## config.mk

```make
export PLATFORM = ihp-sg13g2
export DESIGN_NAME = pipeline_ctrl_flat
export DESIGN_NICKNAME = d
export VERILOG_FILES = /design/src/rtl/pipeline_ctrl_pkg.sv /design/src/rtl/pipeline_ctrl_if.sv /design/src/rtl/pipeline_ctrl_perf_counter.sv /design/src/rtl/pipeline_ctrl.sv /design/src/flat_wrapper.sv
export SDC_FILE = /design/constraint.sdc
export NUM_CORES = 1
export LEC_CHECK = 0
export BUFFER_PORTS_ARGS = -buffer_cell sg13g2_buf_2
export CORE_UTILIZATION = 59
export CTS_BUF_LIST = sg13g2_buf_2 sg13g2_buf_4 sg13g2_buf_8
export CTS_CLUSTER_SIZE = 7
export DETAILED_ROUTE_END_ITERATION = 6
export PLACE_DENSITY = 0.89
export SLEW_MARGIN = 30
export SYNTH_ARGS = -nofsm -noshare
export SYNTH_HDL_FRONTEND = slang
export SYNTH_SLANG_ARGS = --single-unit
```

## constraint.sdc

```tcl
create_clock -name clk -period 3.71 [get_ports clk]
set_clock_uncertainty 0.15 [all_clocks]
set_input_delay 0.1855 -clock clk [delete_from_list [all_inputs] [get_ports clk]]
set_output_delay 0.1855 -clock clk [all_outputs]
set_load 0.01 [all_outputs]
```

## src/rtl/pipeline_ctrl_pkg.sv

```systemverilog
// Shared types and constants for the pipeline hazard/sequencing controller.
package pipe_ctrl_pkg;
  localparam int          REG_ADDR_W = 5;
  localparam logic [31:0] NOP_INSTR  = 32'h0000_0013;  // addi x0, x0, 0

  typedef enum logic [1:0] {RUN, MD_WAIT, HALT} ctrl_state_t;

  typedef struct packed {
    logic pc_write;
    logic if_id_write;
    logic id_ex_write;
    logic if_id_flush;
    logic id_ex_flush;
    logic ex_mem_bubble;
    logic md_start;
    logic md_result_valid;
    logic halt_ack;
  } ctrl_out_t;

  localparam ctrl_out_t CTRL_DEFAULT = '{pc_write: 1'b1, if_id_write: 1'b1, id_ex_write: 1'b1,
                                         default: 1'b0};
  localparam ctrl_out_t CTRL_RESET   = '{if_id_flush: 1'b1, id_ex_flush: 1'b1,
                                         ex_mem_bubble: 1'b1, default: 1'b0};

  function automatic logic load_use(input logic mem_read, input logic [REG_ADDR_W-1:0] rd,
                                    input logic [REG_ADDR_W-1:0] rs1,
                                    input logic [REG_ADDR_W-1:0] rs2);
    return mem_read && (rd != '0) && ((rd == rs1) || (rd == rs2));
  endfunction
endpackage

```

## src/rtl/pipeline_ctrl_if.sv

```systemverilog
// Hazard inputs and pipeline control outputs; master is the controller side.
interface pipeline_ctrl_if
  import pipe_ctrl_pkg::*;
#(
  parameter int CNT_W = 32
);
  logic [REG_ADDR_W-1:0] Rs1_IF_ID, Rs2_IF_ID, Rd_ID_EX;
  logic                  Mem_Read_ID_EX, Md_Op_ID_EX, Branch_Taken_EX, Halt_Req;
  logic                  PC_Write, IF_ID_Write, ID_EX_Write, IF_ID_Flush, ID_EX_Flush;
  logic                  EX_MEM_Bubble, Md_Start, Md_Result_Valid, Halt_Ack;
  logic [CNT_W-1:0]      Stall_Cnt, Flush_Cnt;

  modport master (
    input  Rs1_IF_ID, Rs2_IF_ID, Rd_ID_EX, Mem_Read_ID_EX, Md_Op_ID_EX, Branch_Taken_EX, Halt_Req,
    output PC_Write, IF_ID_Write, ID_EX_Write, IF_ID_Flush, ID_EX_Flush,
           EX_MEM_Bubble, Md_Start, Md_Result_Valid, Halt_Ack, Stall_Cnt, Flush_Cnt
  );

  modport slave (
    output Rs1_IF_ID, Rs2_IF_ID, Rd_ID_EX, Mem_Read_ID_EX, Md_Op_ID_EX, Branch_Taken_EX, Halt_Req,
    input  PC_Write, IF_ID_Write, ID_EX_Write, IF_ID_Flush, ID_EX_Flush,
           EX_MEM_Bubble, Md_Start, Md_Result_Valid, Halt_Ack, Stall_Cnt, Flush_Cnt
  );
endinterface

```

## src/rtl/pipeline_ctrl_perf_counter.sv

```systemverilog
// Wrapping event counter with enable.
module perf_counter #(
  parameter int CNT_W = 32
) (
  input  logic             clk,
  input  logic             rst_n,
  input  logic             en,
  output logic [CNT_W-1:0] cnt
);
  logic [CNT_W-1:0] cnt_q, cnt_d;

  always_comb cnt_d = en ? cnt_q + 1'b1 : cnt_q;

  always_ff @(posedge clk or negedge rst_n)
    if (!rst_n) cnt_q <= '0;
    else        cnt_q <= cnt_d;

  assign cnt = cnt_q;
endmodule

```

## src/rtl/pipeline_ctrl.sv

```systemverilog
// Hazard controller: load-use stalls, redirect flushes, MUL/DIV occupancy, debug halt.
module pipeline_ctrl
  import pipe_ctrl_pkg::*;
#(
  parameter int MD_LAT = 4,
  parameter int CNT_W  = 32
) (
  input  logic              clk,
  input  logic              rst_n,
  pipeline_ctrl_if.master   bus
);
  localparam logic [3:0] MD_INIT = 4'(MD_LAT - 2);

  ctrl_state_t state_q, state_d;
  logic [3:0]  md_cnt_q, md_cnt_d;
  ctrl_out_t   o;
  logic        lu, flush_en, stall_en;

  always_comb
    lu = load_use(bus.Mem_Read_ID_EX, bus.Rd_ID_EX, bus.Rs1_IF_ID, bus.Rs2_IF_ID);

  always_comb begin
    o        = CTRL_DEFAULT;
    state_d  = state_q;
    md_cnt_d = md_cnt_q;
    flush_en = 1'b0;
    case (state_q)
      RUN: begin
        if (bus.Branch_Taken_EX) begin
          o.if_id_flush = 1'b1;
          o.id_ex_flush = 1'b1;
          flush_en      = 1'b1;
        end else if (bus.Md_Op_ID_EX) begin
          o.md_start      = 1'b1;
          o.pc_write      = 1'b0;
          o.if_id_write   = 1'b0;
          o.id_ex_write   = 1'b0;
          o.ex_mem_bubble = 1'b1;
          md_cnt_d        = MD_INIT;
          state_d         = MD_WAIT;
        end else if (lu) begin
          // Single bubble: the load is in MEM next cycle, so no state is needed.
          o.pc_write    = 1'b0;
          o.if_id_write = 1'b0;
          o.id_ex_flush = 1'b1;
        end else if (bus.Halt_Req) begin
          state_d = HALT;
        end
      end
      MD_WAIT: begin
        if (md_cnt_q == '0) begin
          o.md_result_valid = 1'b1;
          state_d           = bus.Halt_Req ? HALT : RUN;
        end else begin
          o.pc_write      = 1'b0;
          o.if_id_write   = 1'b0;
          o.id_ex_write   = 1'b0;
          o.ex_mem_bubble = 1'b1;
          md_cnt_d        = md_cnt_q - 1'b1;
        end
      end
      HALT: begin
        // The release cycle already advances normally with Halt_Ack low.
        if (bus.Halt_Req) begin
          o.halt_ack      = 1'b1;
          o.pc_write      = 1'b0;
          o.if_id_write   = 1'b0;
          o.id_ex_write   = 1'b0;
          o.ex_mem_bubble = 1'b1;
        end else begin
          state_d = RUN;
        end
      end
      default: state_d = RUN;
    endcase
    if (!rst_n) begin
      o        = CTRL_RESET;
      flush_en = 1'b0;
    end
  end

  always_ff @(posedge clk or negedge rst_n)
    if (!rst_n) begin
      state_q  <= RUN;
      md_cnt_q <= '0;
    end else begin
      state_q  <= state_d;
      md_cnt_q <= md_cnt_d;
    end

  always_comb stall_en = rst_n && !o.pc_write;

  perf_counter #(.CNT_W(CNT_W)) u_stall_cnt (
    .clk(clk), .rst_n(rst_n), .en(stall_en), .cnt(bus.Stall_Cnt)
  );
  perf_counter #(.CNT_W(CNT_W)) u_flush_cnt (
    .clk(clk), .rst_n(rst_n), .en(flush_en), .cnt(bus.Flush_Cnt)
  );

  assign bus.PC_Write        = o.pc_write;
  assign bus.IF_ID_Write     = o.if_id_write;
  assign bus.ID_EX_Write     = o.id_ex_write;
  assign bus.IF_ID_Flush     = o.if_id_flush;
  assign bus.ID_EX_Flush     = o.id_ex_flush;
  assign bus.EX_MEM_Bubble   = o.ex_mem_bubble;
  assign bus.Md_Start        = o.md_start;
  assign bus.Md_Result_Valid = o.md_result_valid;
  assign bus.Halt_Ack        = o.halt_ack;
endmodule

```

## src/flat_wrapper.sv

```systemverilog
// flat-port wrapper written by rule: the top's interface ports become plain ports
module pipeline_ctrl_flat import pipe_ctrl_pkg::*;
#(
  parameter int MD_LAT = 4,
  parameter int CNT_W  = 32
)
  (clk, rst_n, bus_Rs1_IF_ID, bus_Rs2_IF_ID, bus_Rd_ID_EX, bus_Mem_Read_ID_EX, bus_Md_Op_ID_EX, bus_Branch_Taken_EX, bus_Halt_Req, bus_PC_Write, bus_IF_ID_Write, bus_ID_EX_Write, bus_IF_ID_Flush, bus_ID_EX_Flush, bus_EX_MEM_Bubble, bus_Md_Start, bus_Md_Result_Valid, bus_Halt_Ack, bus_Stall_Cnt, bus_Flush_Cnt);
  pipeline_ctrl_if #(.CNT_W(CNT_W)) bus_i ();
  input  logic clk;
  input  logic rst_n;
  input wire logic [$bits(bus_i.Rs1_IF_ID)-1:0] bus_Rs1_IF_ID;
  input wire logic [$bits(bus_i.Rs2_IF_ID)-1:0] bus_Rs2_IF_ID;
  input wire logic [$bits(bus_i.Rd_ID_EX)-1:0] bus_Rd_ID_EX;
  input wire logic [$bits(bus_i.Mem_Read_ID_EX)-1:0] bus_Mem_Read_ID_EX;
  input wire logic [$bits(bus_i.Md_Op_ID_EX)-1:0] bus_Md_Op_ID_EX;
  input wire logic [$bits(bus_i.Branch_Taken_EX)-1:0] bus_Branch_Taken_EX;
  input wire logic [$bits(bus_i.Halt_Req)-1:0] bus_Halt_Req;
  output wire logic [$bits(bus_i.PC_Write)-1:0] bus_PC_Write;
  output wire logic [$bits(bus_i.IF_ID_Write)-1:0] bus_IF_ID_Write;
  output wire logic [$bits(bus_i.ID_EX_Write)-1:0] bus_ID_EX_Write;
  output wire logic [$bits(bus_i.IF_ID_Flush)-1:0] bus_IF_ID_Flush;
  output wire logic [$bits(bus_i.ID_EX_Flush)-1:0] bus_ID_EX_Flush;
  output wire logic [$bits(bus_i.EX_MEM_Bubble)-1:0] bus_EX_MEM_Bubble;
  output wire logic [$bits(bus_i.Md_Start)-1:0] bus_Md_Start;
  output wire logic [$bits(bus_i.Md_Result_Valid)-1:0] bus_Md_Result_Valid;
  output wire logic [$bits(bus_i.Halt_Ack)-1:0] bus_Halt_Ack;
  output wire logic [$bits(bus_i.Stall_Cnt)-1:0] bus_Stall_Cnt;
  output wire logic [$bits(bus_i.Flush_Cnt)-1:0] bus_Flush_Cnt;
  assign bus_i.Rs1_IF_ID = bus_Rs1_IF_ID;
  assign bus_i.Rs2_IF_ID = bus_Rs2_IF_ID;
  assign bus_i.Rd_ID_EX = bus_Rd_ID_EX;
  assign bus_i.Mem_Read_ID_EX = bus_Mem_Read_ID_EX;
  assign bus_i.Md_Op_ID_EX = bus_Md_Op_ID_EX;
  assign bus_i.Branch_Taken_EX = bus_Branch_Taken_EX;
  assign bus_i.Halt_Req = bus_Halt_Req;
  assign bus_PC_Write = bus_i.PC_Write;
  assign bus_IF_ID_Write = bus_i.IF_ID_Write;
  assign bus_ID_EX_Write = bus_i.ID_EX_Write;
  assign bus_IF_ID_Flush = bus_i.IF_ID_Flush;
  assign bus_ID_EX_Flush = bus_i.ID_EX_Flush;
  assign bus_EX_MEM_Bubble = bus_i.EX_MEM_Bubble;
  assign bus_Md_Start = bus_i.Md_Start;
  assign bus_Md_Result_Valid = bus_i.Md_Result_Valid;
  assign bus_Halt_Ack = bus_i.Halt_Ack;
  assign bus_Stall_Cnt = bus_i.Stall_Cnt;
  assign bus_Flush_Cnt = bus_i.Flush_Cnt;
  pipeline_ctrl #(.MD_LAT(MD_LAT), .CNT_W(CNT_W)) u_core (.clk(clk), .rst_n(rst_n), .bus(bus_i));
endmodule
```

==> key figures, run 1 <==
Synthesis
  • YS warnings: 1
  • Count of cell types in the netlist: 28
  • Sequential share of the synthesized area: 56.2%
  • Flops & latches, synth: 70
  • Post-Syn Nets: 330
  • Top post-synthesis cells by area: dfrbpq_1 (56%), xnor2_1 (14%), nand4_1 (5.9%)
  • Mean post-synth cell area: 19.8 µm²
  • Synthesized netlist cell count: 309
  • Yosys top cell by area: dfrbpq_1
  • Top-area cell type share of the netlist area: 56.2%
  • Mapped Area: 6110 µm²

Setup path
  • Data arrival, critical path: 1.95 ns
  • Cells along the critical path: nor2_2, and4_1, nand4_1, nor4_2, buf_1, nand4_1, xnor2_1
  • Critical path launch point type: flop
  • Worst setup EP type: flop
  • Crit-path max FO: 8
  • Max stage delay on crit path: 0.28 ns
  • CP bufs+invs: 1
  • Most frequent CP cell: nand4_1
  • CP max stage cell: nand4_1
  • Cell family with most CP delay: simple AND/OR/NAND/NOR gates
  • Critical path class: flop to flop
  • WP data required: 3.78 ns

Cells and area
  • # fillers: 415
  • # nets final: 457
  • Share of layout cells above drive strength 1: 25.5%
  • # diodes: 0
  • Layout Cells excl Fill: 444
  • Multi-input logic area: 2550 µm²
  • Layout area overhead: 23.2%
  • Register area: 3430 µm²

Clock network
  • Post-CTS Setup Repair Bufs: 0
  • CTS tree: built
  • Clock transition at path regs: 0.03 ns
  • H-tree Lvls: 4
  • Root cell of the clock tree: buf_4
  • CTS Hold Buffers Added: 2
  • Total CTS buffers: 17
  • Clock Latency Late Sink: 0.33 ns
  • Clk sinks: 70
  • Resize count post-CTS: 0
  • Max clock buf depth: 2

STA
  • RSZ-0062 raised after global routing: no
  • Highest clock rate: 530 MHz
  • Final setup fails: 0
  • Tmin final: 1.89 ns
  • Final Max Slew Viols: 0
  • Pins over their fanout limit: 1
  • Setup TNS: 0 ns
  • Slew @ Worst Pin: 0.304 ns
  • Fin crit share: 50.9%
  • Final hold violation count: 0
  • Slew margin rel.: 87.9%

Floorplan
  • DIE HEIGHT: 137 µm
  • Rows: 26
  • IO Count: 94
  • Core area: 9950 µm²
  • Die Area: 18700 µm²
  • Die W: 137 µm
  • Starting Density: 61.4%
  • # Taps: 0

Place
  • IO Port Bufs: 93
  • Inst Count DP: 415
  • DP Wirelength: 9.01 mm
  • Gpl congestion: 0.618

Job
  • Max_cap viols: 0

Drt
  • Vias: 2646
  • Wire per inst: 25.6 µm
  • DRT Pass-1 Iters: 4
  • Total routed wirelength: 11.4 mm
  • Initial DRC count: 191
  • Residual DRC count: 0
  • Post-DRT Antenna Nets: 0
  • Avg Vias per Cell: 5.96

Outcome
  • Outcome: complete, but fails checks
  • Violated checks: max-fanout violations

Power and ir drop
  • Pleak: 205 nW
  • Worst VDD drop: 0.00242 V
  • P per Cell Area: 262 nW/µm²

GRT
  • Antenna violations before repair: 0
  • First-pass GRT wire length: 17.8 mm
  • Total GRT Usage: 8.59%
  • GRT overflow: 0
  • Pin count of the biggest net entering global routing: 17
  • Vias in the first global route: 2722

Hold path
  • Hold WC Path Type: primary input to flop
[cells in the final DEF (no fill, tap or decap)]
| cell type | synthesis | final |
|---|---|---|
| or4_1 | 1 | 1 |
| a21o_1 | 2 | 2 |
| xnor2_1 | 58 | 58 |
| nand3b_1 | 1 | 1 |
| nand3_1 | 22 | 22 |
| nor4_1 | 2 | 2 |
| nand2b_1 | 2 | 2 |
| buf_4 | 0 | 1 |
| nor2_1 | 9 | 9 |
| nor3_2 | 1 | 1 |
| nor4_2 | 1 | 1 |
| nor3_1 | 4 | 4 |
| and4_1 | 8 | 8 |
| dlygate4sd3_1 | 0 | 2 |
| nor2_2 | 1 | 1 |
| o21ai_1 | 9 | 9 |
| or2_1 | 2 | 2 |
| and3_1 | 8 | 8 |
| a21oi_1 | 2 | 2 |
| dfrbpq_1 | 70 | 70 |
| nor2b_1 | 1 | 1 |
| buf_1 | 10 | 23 |
| xor2_1 | 16 | 16 |
| buf_8 | 0 | 16 |
| buf_2 | 0 | 93 |
| or3_1 | 1 | 1 |
| nand2_1 | 11 | 11 |
| a22oi_1 | 1 | 1 |
| mux2_1 | 2 | 2 |
| inv_1 | 10 | 20 |
| and2_1 | 21 | 21 |
| nand4_1 | 33 | 33 |
[layer usage]
metal	global-route usage [%]	routed length, µm	vias up
Metal1	-	-	1395
Metal2	22.5	6230	1194
Metal3	12.9	4940	55
Metal4	0	180	2
Metal5	0	5	-
[worst reg2reg max path, stage delays in order (launching register included)]
cell      delay, ns
dfrbpq_1       0.23
nor2_2         0.14
and4_1         0.24
nand4_1        0.28
nor4_2         0.25
buf_1          0.20
nand4_1        0.17
xnor2_1        0.11
[area by class of cell]
cell class	count	area share [%]
clock inverter	10	0.723
sequential	70	45.6
clock buffer	17	5.21
inverter	10	0.723
multi-input combinational	219	33.9
timing repair buffer	118	13.9
[state kept, by name, summed over array words and instances (netlist names)]
name and flops:
u_core.u_flush_cnt.cnt 32, u_core.u_stall_cnt.cnt 32, u_core.md_cnt_q 4, u_core.state_q 2
[Yosys cell counts, drive strengths merged]
cell type	instances
a21o	2
a21oi	2
a22oi	1
and2	21
and3	8
and4	8
buf	10
dfrbpq	70
inv	10
mux2	2
nand2	11
nand2b	2
nand3	22
nand3b	1
nand4	33
nor2	10
nor2b	1
nor3	5
nor4	3
o21ai	9
or2	2
or3	1
or4	1
xnor2	58
xor2	16
[logic make-up (layout without fill, tap and decap cells)]
logic type	after synthesis	count (layout)	synth area share, %
compound gates	14	14	2.23
flops	70	70	56.2
buf+inv	20	155	2.08
xor+xnor	74	74	17.6
mux	2	2	0.594
simple gates	129	129	21.4
[power by group]
part,internal [W],switching (W),total [W]
Combinational,0.000115,0.000149,0.000264
Clock,0.000333,0.000203,0.000536
Sequential,0.00112,0.0000511,0.00117
Total,0.00157,0.000403,0.00197
[metrics by stage]
step                      cell area, µm²  total power (W)  worst slack (ns)  util, %  hold WS [ns]
after floorplan                     6110          0.00132              2.04        -         0.119
after global placement              7050          0.00143              1.80     70.8         0.121
after detailed placement            7050          0.00144              1.67     70.8         0.125
after CTS                           7520          0.00198              1.82     75.6       0.00497
after global routing                7520          0.00205              1.67     75.6        0.0166
final                               7520          0.00197              1.82     75.6       0.00596
[final timing paths]
path                       depth (start not counted)                                      to  slack (ns)                              startpoint
min in group asynchronous                          2          u_core.md_cnt_q[3]$_DFFE_PN0P_        0.13                                   rst_n
hold reg to reg                                    1  u_core.u_flush_cnt.cnt[31]$_DFFE_PN0P_        0.13  u_core.u_flush_cnt.cnt[31]$_DFFE_PN0P_
setup reg to reg                                   7  u_core.u_flush_cnt.cnt[27]$_DFFE_PN0P_        1.82           u_core.state_q[1]$_DFFE_PN0P_
max in group asynchronous                          6  u_core.u_stall_cnt.cnt[30]$_DFFE_PN0P_        2.37                                   rst_n
setup / recovery                                   7  u_core.u_flush_cnt.cnt[27]$_DFFE_PN0P_        1.82           u_core.state_q[1]$_DFFE_PN0P_
hold / removal                                     4   u_core.u_flush_cnt.cnt[0]$_DFFE_PN0P_       0.006                     bus_Branch_Taken_EX
Note: power is estimated with default switching activity, not from simulation.
==> run 2: changes to the inputs <==
- CORE_UTILIZATION: 59 -> 55
- PLACE_DENSITY: 0.89 -> 0.84
- clock period: 3.71 -> 1.8 ns (I/O delays scaled with it)
==> key figures, run 2 (synthesized netlist as in run 1, its figures left out) <==
Drt
  • Post-DRT Antenna Nets: 0 (unchanged)
  • DRT Pass-1 Iters: 4 (unchanged)
  • Vias: 2590 (was 2646)
  • DR WL Metal4: 221 µm (was 180 µm)
  • Total routed wirelength: 11.4 mm (about the same)
  • Initial DRC count: 156 (was 191)
  • Avg Vias per Cell: 5.72 (was 5.96)
  • Metal2 WL: 6.13 mm (was 6.23 mm)
  • Residual DRC count: 0 (unchanged)
  • Wire per inst: 25.1 µm (was 25.6 µm)
  • Routed Metal3 length: 5.01 mm (was 4.94 mm)

Floorplan
  • IO Count: 94 (unchanged)
  • Die W: 140 µm (was 137 µm)
  • Core area: 10700 µm² (was 9950 µm²)
  • DIE HEIGHT: 140 µm (was 137 µm)
  • Starting Density: 57.2% (was 61.4%)
  • Die Area: 19700 µm² (was 18700 µm²)
  • Rows: 27 (was 26)
  • # Taps: 0 (unchanged)

STA
  • Pins over their fanout limit: 1 (unchanged)
  • Fin crit share: 89.8% (was 50.9%)
  • Final setup fails: 0 (unchanged)
  • Setup TNS: 0 ns (unchanged)
  • Final hold violation count: 0 (unchanged)
  • Slew margin rel.: 86.4% (was 87.9%)
  • Final Max Slew Viols: 0 (unchanged)
  • RSZ-0062 raised after global routing: no (unchanged)
  • Slew @ Worst Pin: 0.341 ns (was 0.304 ns)
  • Highest clock rate: 618 MHz (was 530 MHz)
  • Tmin final: 1.62 ns (was 1.89 ns)

Setup path
  • Critical path launch point type: flop (unchanged)
  • FF-to-FF setup slack: 0.18 ns (was 1.82 ns)
  • Worst r2r path cells: 8 (was 7)
  • Worst setup EP type: flop (unchanged)
  • Crit-path max FO: 5 (was 8)
  • WP data required: 1.86 ns (was 3.78 ns)
  • Critical path class: flop to flop (unchanged)
  • R2R Path End: u_core.u_flush_cnt.cnt[17]$_DFFE_PN0P_ (was u_core.u_flush_cnt.cnt[27]$_DFFE_PN0P_)
  • Data arrival, critical path: 1.68 ns (was 1.95 ns)
  • Worst r2r src: u_core.state_q[0]$_DFFE_PN0P_ (was u_core.state_q[1]$_DFFE_PN0P_)

Cells and area
  • Most common cell after layout, fill and taps aside: buf_2 (unchanged)
  • # nets final: 466 (was 457)
  • Layout area overhead: 24.9% (was 23.2%)
  • Share of layout cells above drive strength 1: 25.4% (was 25.5%)
  • Layout Cells excl Fill: 453 (was 444)
  • Most frequent cells in the layout: buf_2 (93), dfrbpq_1 (70), xnor2_1 (58) (unchanged)
  • # diodes: 0 (unchanged)
  • # fillers: 468 (was 415)

Power and ir drop
  • Part of the power in the clock network: 27.0% (was 27.2%)
  • Worst VDD drop: 0.00677 V (was 0.00242 V)
  • Sequential share of power: 59.4% (about the same)
  • P_sw: 0.000835 W (was 0.000403 W)
  • Int Pwr: 0.00325 W (was 0.00157 W)
  • Pleak: 245 nW (was 205 nW)
  • Logic pwr share: 13.7% (was 13.4%)
  • Net Sw Frac: 20.4% (was 20.5%)
  • P per Cell Area: 535 nW/µm² (was 262 nW/µm²)

Clock network
  • CTS tree: built (unchanged)
  • H-tree Lvls: 4 (unchanged)
  • Clock Latency Late Sink: 0.33 ns (about the same)
  • Max clock buf depth: 2 (unchanged)
  • Root cell of the clock tree: buf_4 (unchanged)
  • Clock transition at path regs: 0.03 ns (about the same)
  • Clk sinks: 70 (unchanged)
  • Total CTS buffers: 17 (unchanged)

GRT
  • Antenna violations before repair: 0 (unchanged)
  • First-pass GRT wire length: 18.4 mm (was 17.8 mm)
  • GRT overflow: 0 (unchanged)
  • Vias in the first global route: 2837 (was 2722)
  • Total GRT Usage: 8.36% (was 8.59%)
  • Pin count of the biggest net entering global routing: 17 (unchanged)

Hold path
  • Hold WC Path Type: primary input to async pin (was primary input to flop)

Job
  • Max_cap viols: 0 (unchanged)

Outcome
  • Violated checks: max-fanout violations (unchanged)
  • Outcome: complete, but fails checks (unchanged)

Place
  • DP Wirelength: 9.19 mm (was 9.01 mm)
  • Inst Count DP: 421 (was 415)
  • IO Port Bufs: 93 (unchanged)
  • Gpl congestion: 0.583 (was 0.618)
==> run 2: metrics by stage <==
| step | setup slack (ns) | hold slack, ns | power [W] | cell area, µm² | util (%) |
|---|---|---|---|---|---|
| 4_1_cts | 0.134 | 0.0261 | 0.00409 | 7620 | 71.3 |
| 3_3_place_gp | 0.214 | 0.115 | 0.00296 | 7090 | 66.4 |
| 2_1_floorplan | 0.126 | 0.0305 | 0.00272 | 6110 | - |
| 3_5_place_dp | 0.158 | 0.113 | 0.00298 | 7090 | 66.4 |
| 5_1_grt | 0.0153 | 0.0386 | 0.00424 | 7630 | 71.4 |
| 6_report | 0.183 | 0.0253 | 0.00408 | 7630 | 71.4 |
==> run 2: layer usage <==
| metal | GRT usage (%) | part of all wire (%) | vias to the layer above |
|---|---|---|---|
| Metal5 | 0 | 0 | - |
| Metal4 | 0.142 | 1.9 | 0 |
| Metal3 | 13.0 | 44 | 40 |
| Metal2 | 21.3 | 54 | 1138 |
| Metal1 | - | - | 1412 |
==> run 2: cell type report <==
| cell class | instances | area, µm² | share of cell area (%) |
|---|---|---|---|
| Clock buffer | 17 | 392 | 5.14 |
| Clock inverter | 10 | 54.4 | 0.714 |
| Inverter | 10 | 54.4 | 0.714 |
| Multi-Input combinational cell | 219 | 2560 | 33.6 |
| Sequential cell | 70 | 3430 | 45.0 |
| Timing Repair Buffer | 127 | 1140 | 14.9 |
==> run 2: timing repair <==
| item | 4_1_cts | 5_1_grt |
|---|---|---|
| hold buffers | 5 | 0 |
| setup buffers | 0 | 0 |
| endpoints found under the hold margin | 6 | 0 |
| resized for setup | 0 | 2 |
| setup endpoints to repair | 0 | 8 |
==> run 2: worst max-delay path by stage <==
stage	start	end	slack [ns]
2_1_floorplan	u_core.state_q[1]$_DFFE_PN0P_	u_core.u_flush_cnt.cnt[30]$_DFFE_PN0P_	0.13
3_3_place_gp	u_core.state_q[1]$_DFFE_PN0P_	u_core.u_stall_cnt.cnt[22]$_DFFE_PN0P_	0.21
3_5_place_dp	bus_Rd_ID_EX[3]	u_core.u_stall_cnt.cnt[16]$_DFFE_PN0P_	0.16
4_1_cts	u_core.md_cnt_q[0]$_DFFE_PN0P_	bus_IF_ID_Write	0.13
5_1_grt	u_core.state_q[1]$_DFFE_PN0P_	u_core.u_flush_cnt.cnt[17]$_DFFE_PN0P_	0.02
6_report	u_core.state_q[0]$_DFFE_PN0P_	u_core.u_flush_cnt.cnt[17]$_DFFE_PN0P_	0.18
==> run 2: worst max-delay path, cell delays in order, from the launching register on <==
cell and delay [ns]:
dfrbpq_1 0.23, nor2_2 0.08, and4_1 0.21, nand4_1 0.19
buf_1 0.14, nor2_1 0.08, buf_1 0.14, nand4_1 0.16
xnor2_1 0.12
==> run 2: power by group through the flow <==
| stage | Sequential [W] | Combinational [W] | Clock (W) |
|---|---|---|---|
| finish | 0.00242 | 0.000559 | 0.00110 |
| CTS | 0.00242 | 0.000554 | 0.00111 |
| global placement | 0.00244 | 0.000520 | 0 |
| detailed placement | 0.00245 | 0.000538 | 0 |
| floorplan | 0.00244 | 0.000282 | 0 |
| global route | 0.00244 | 0.000615 | 0.00118 |
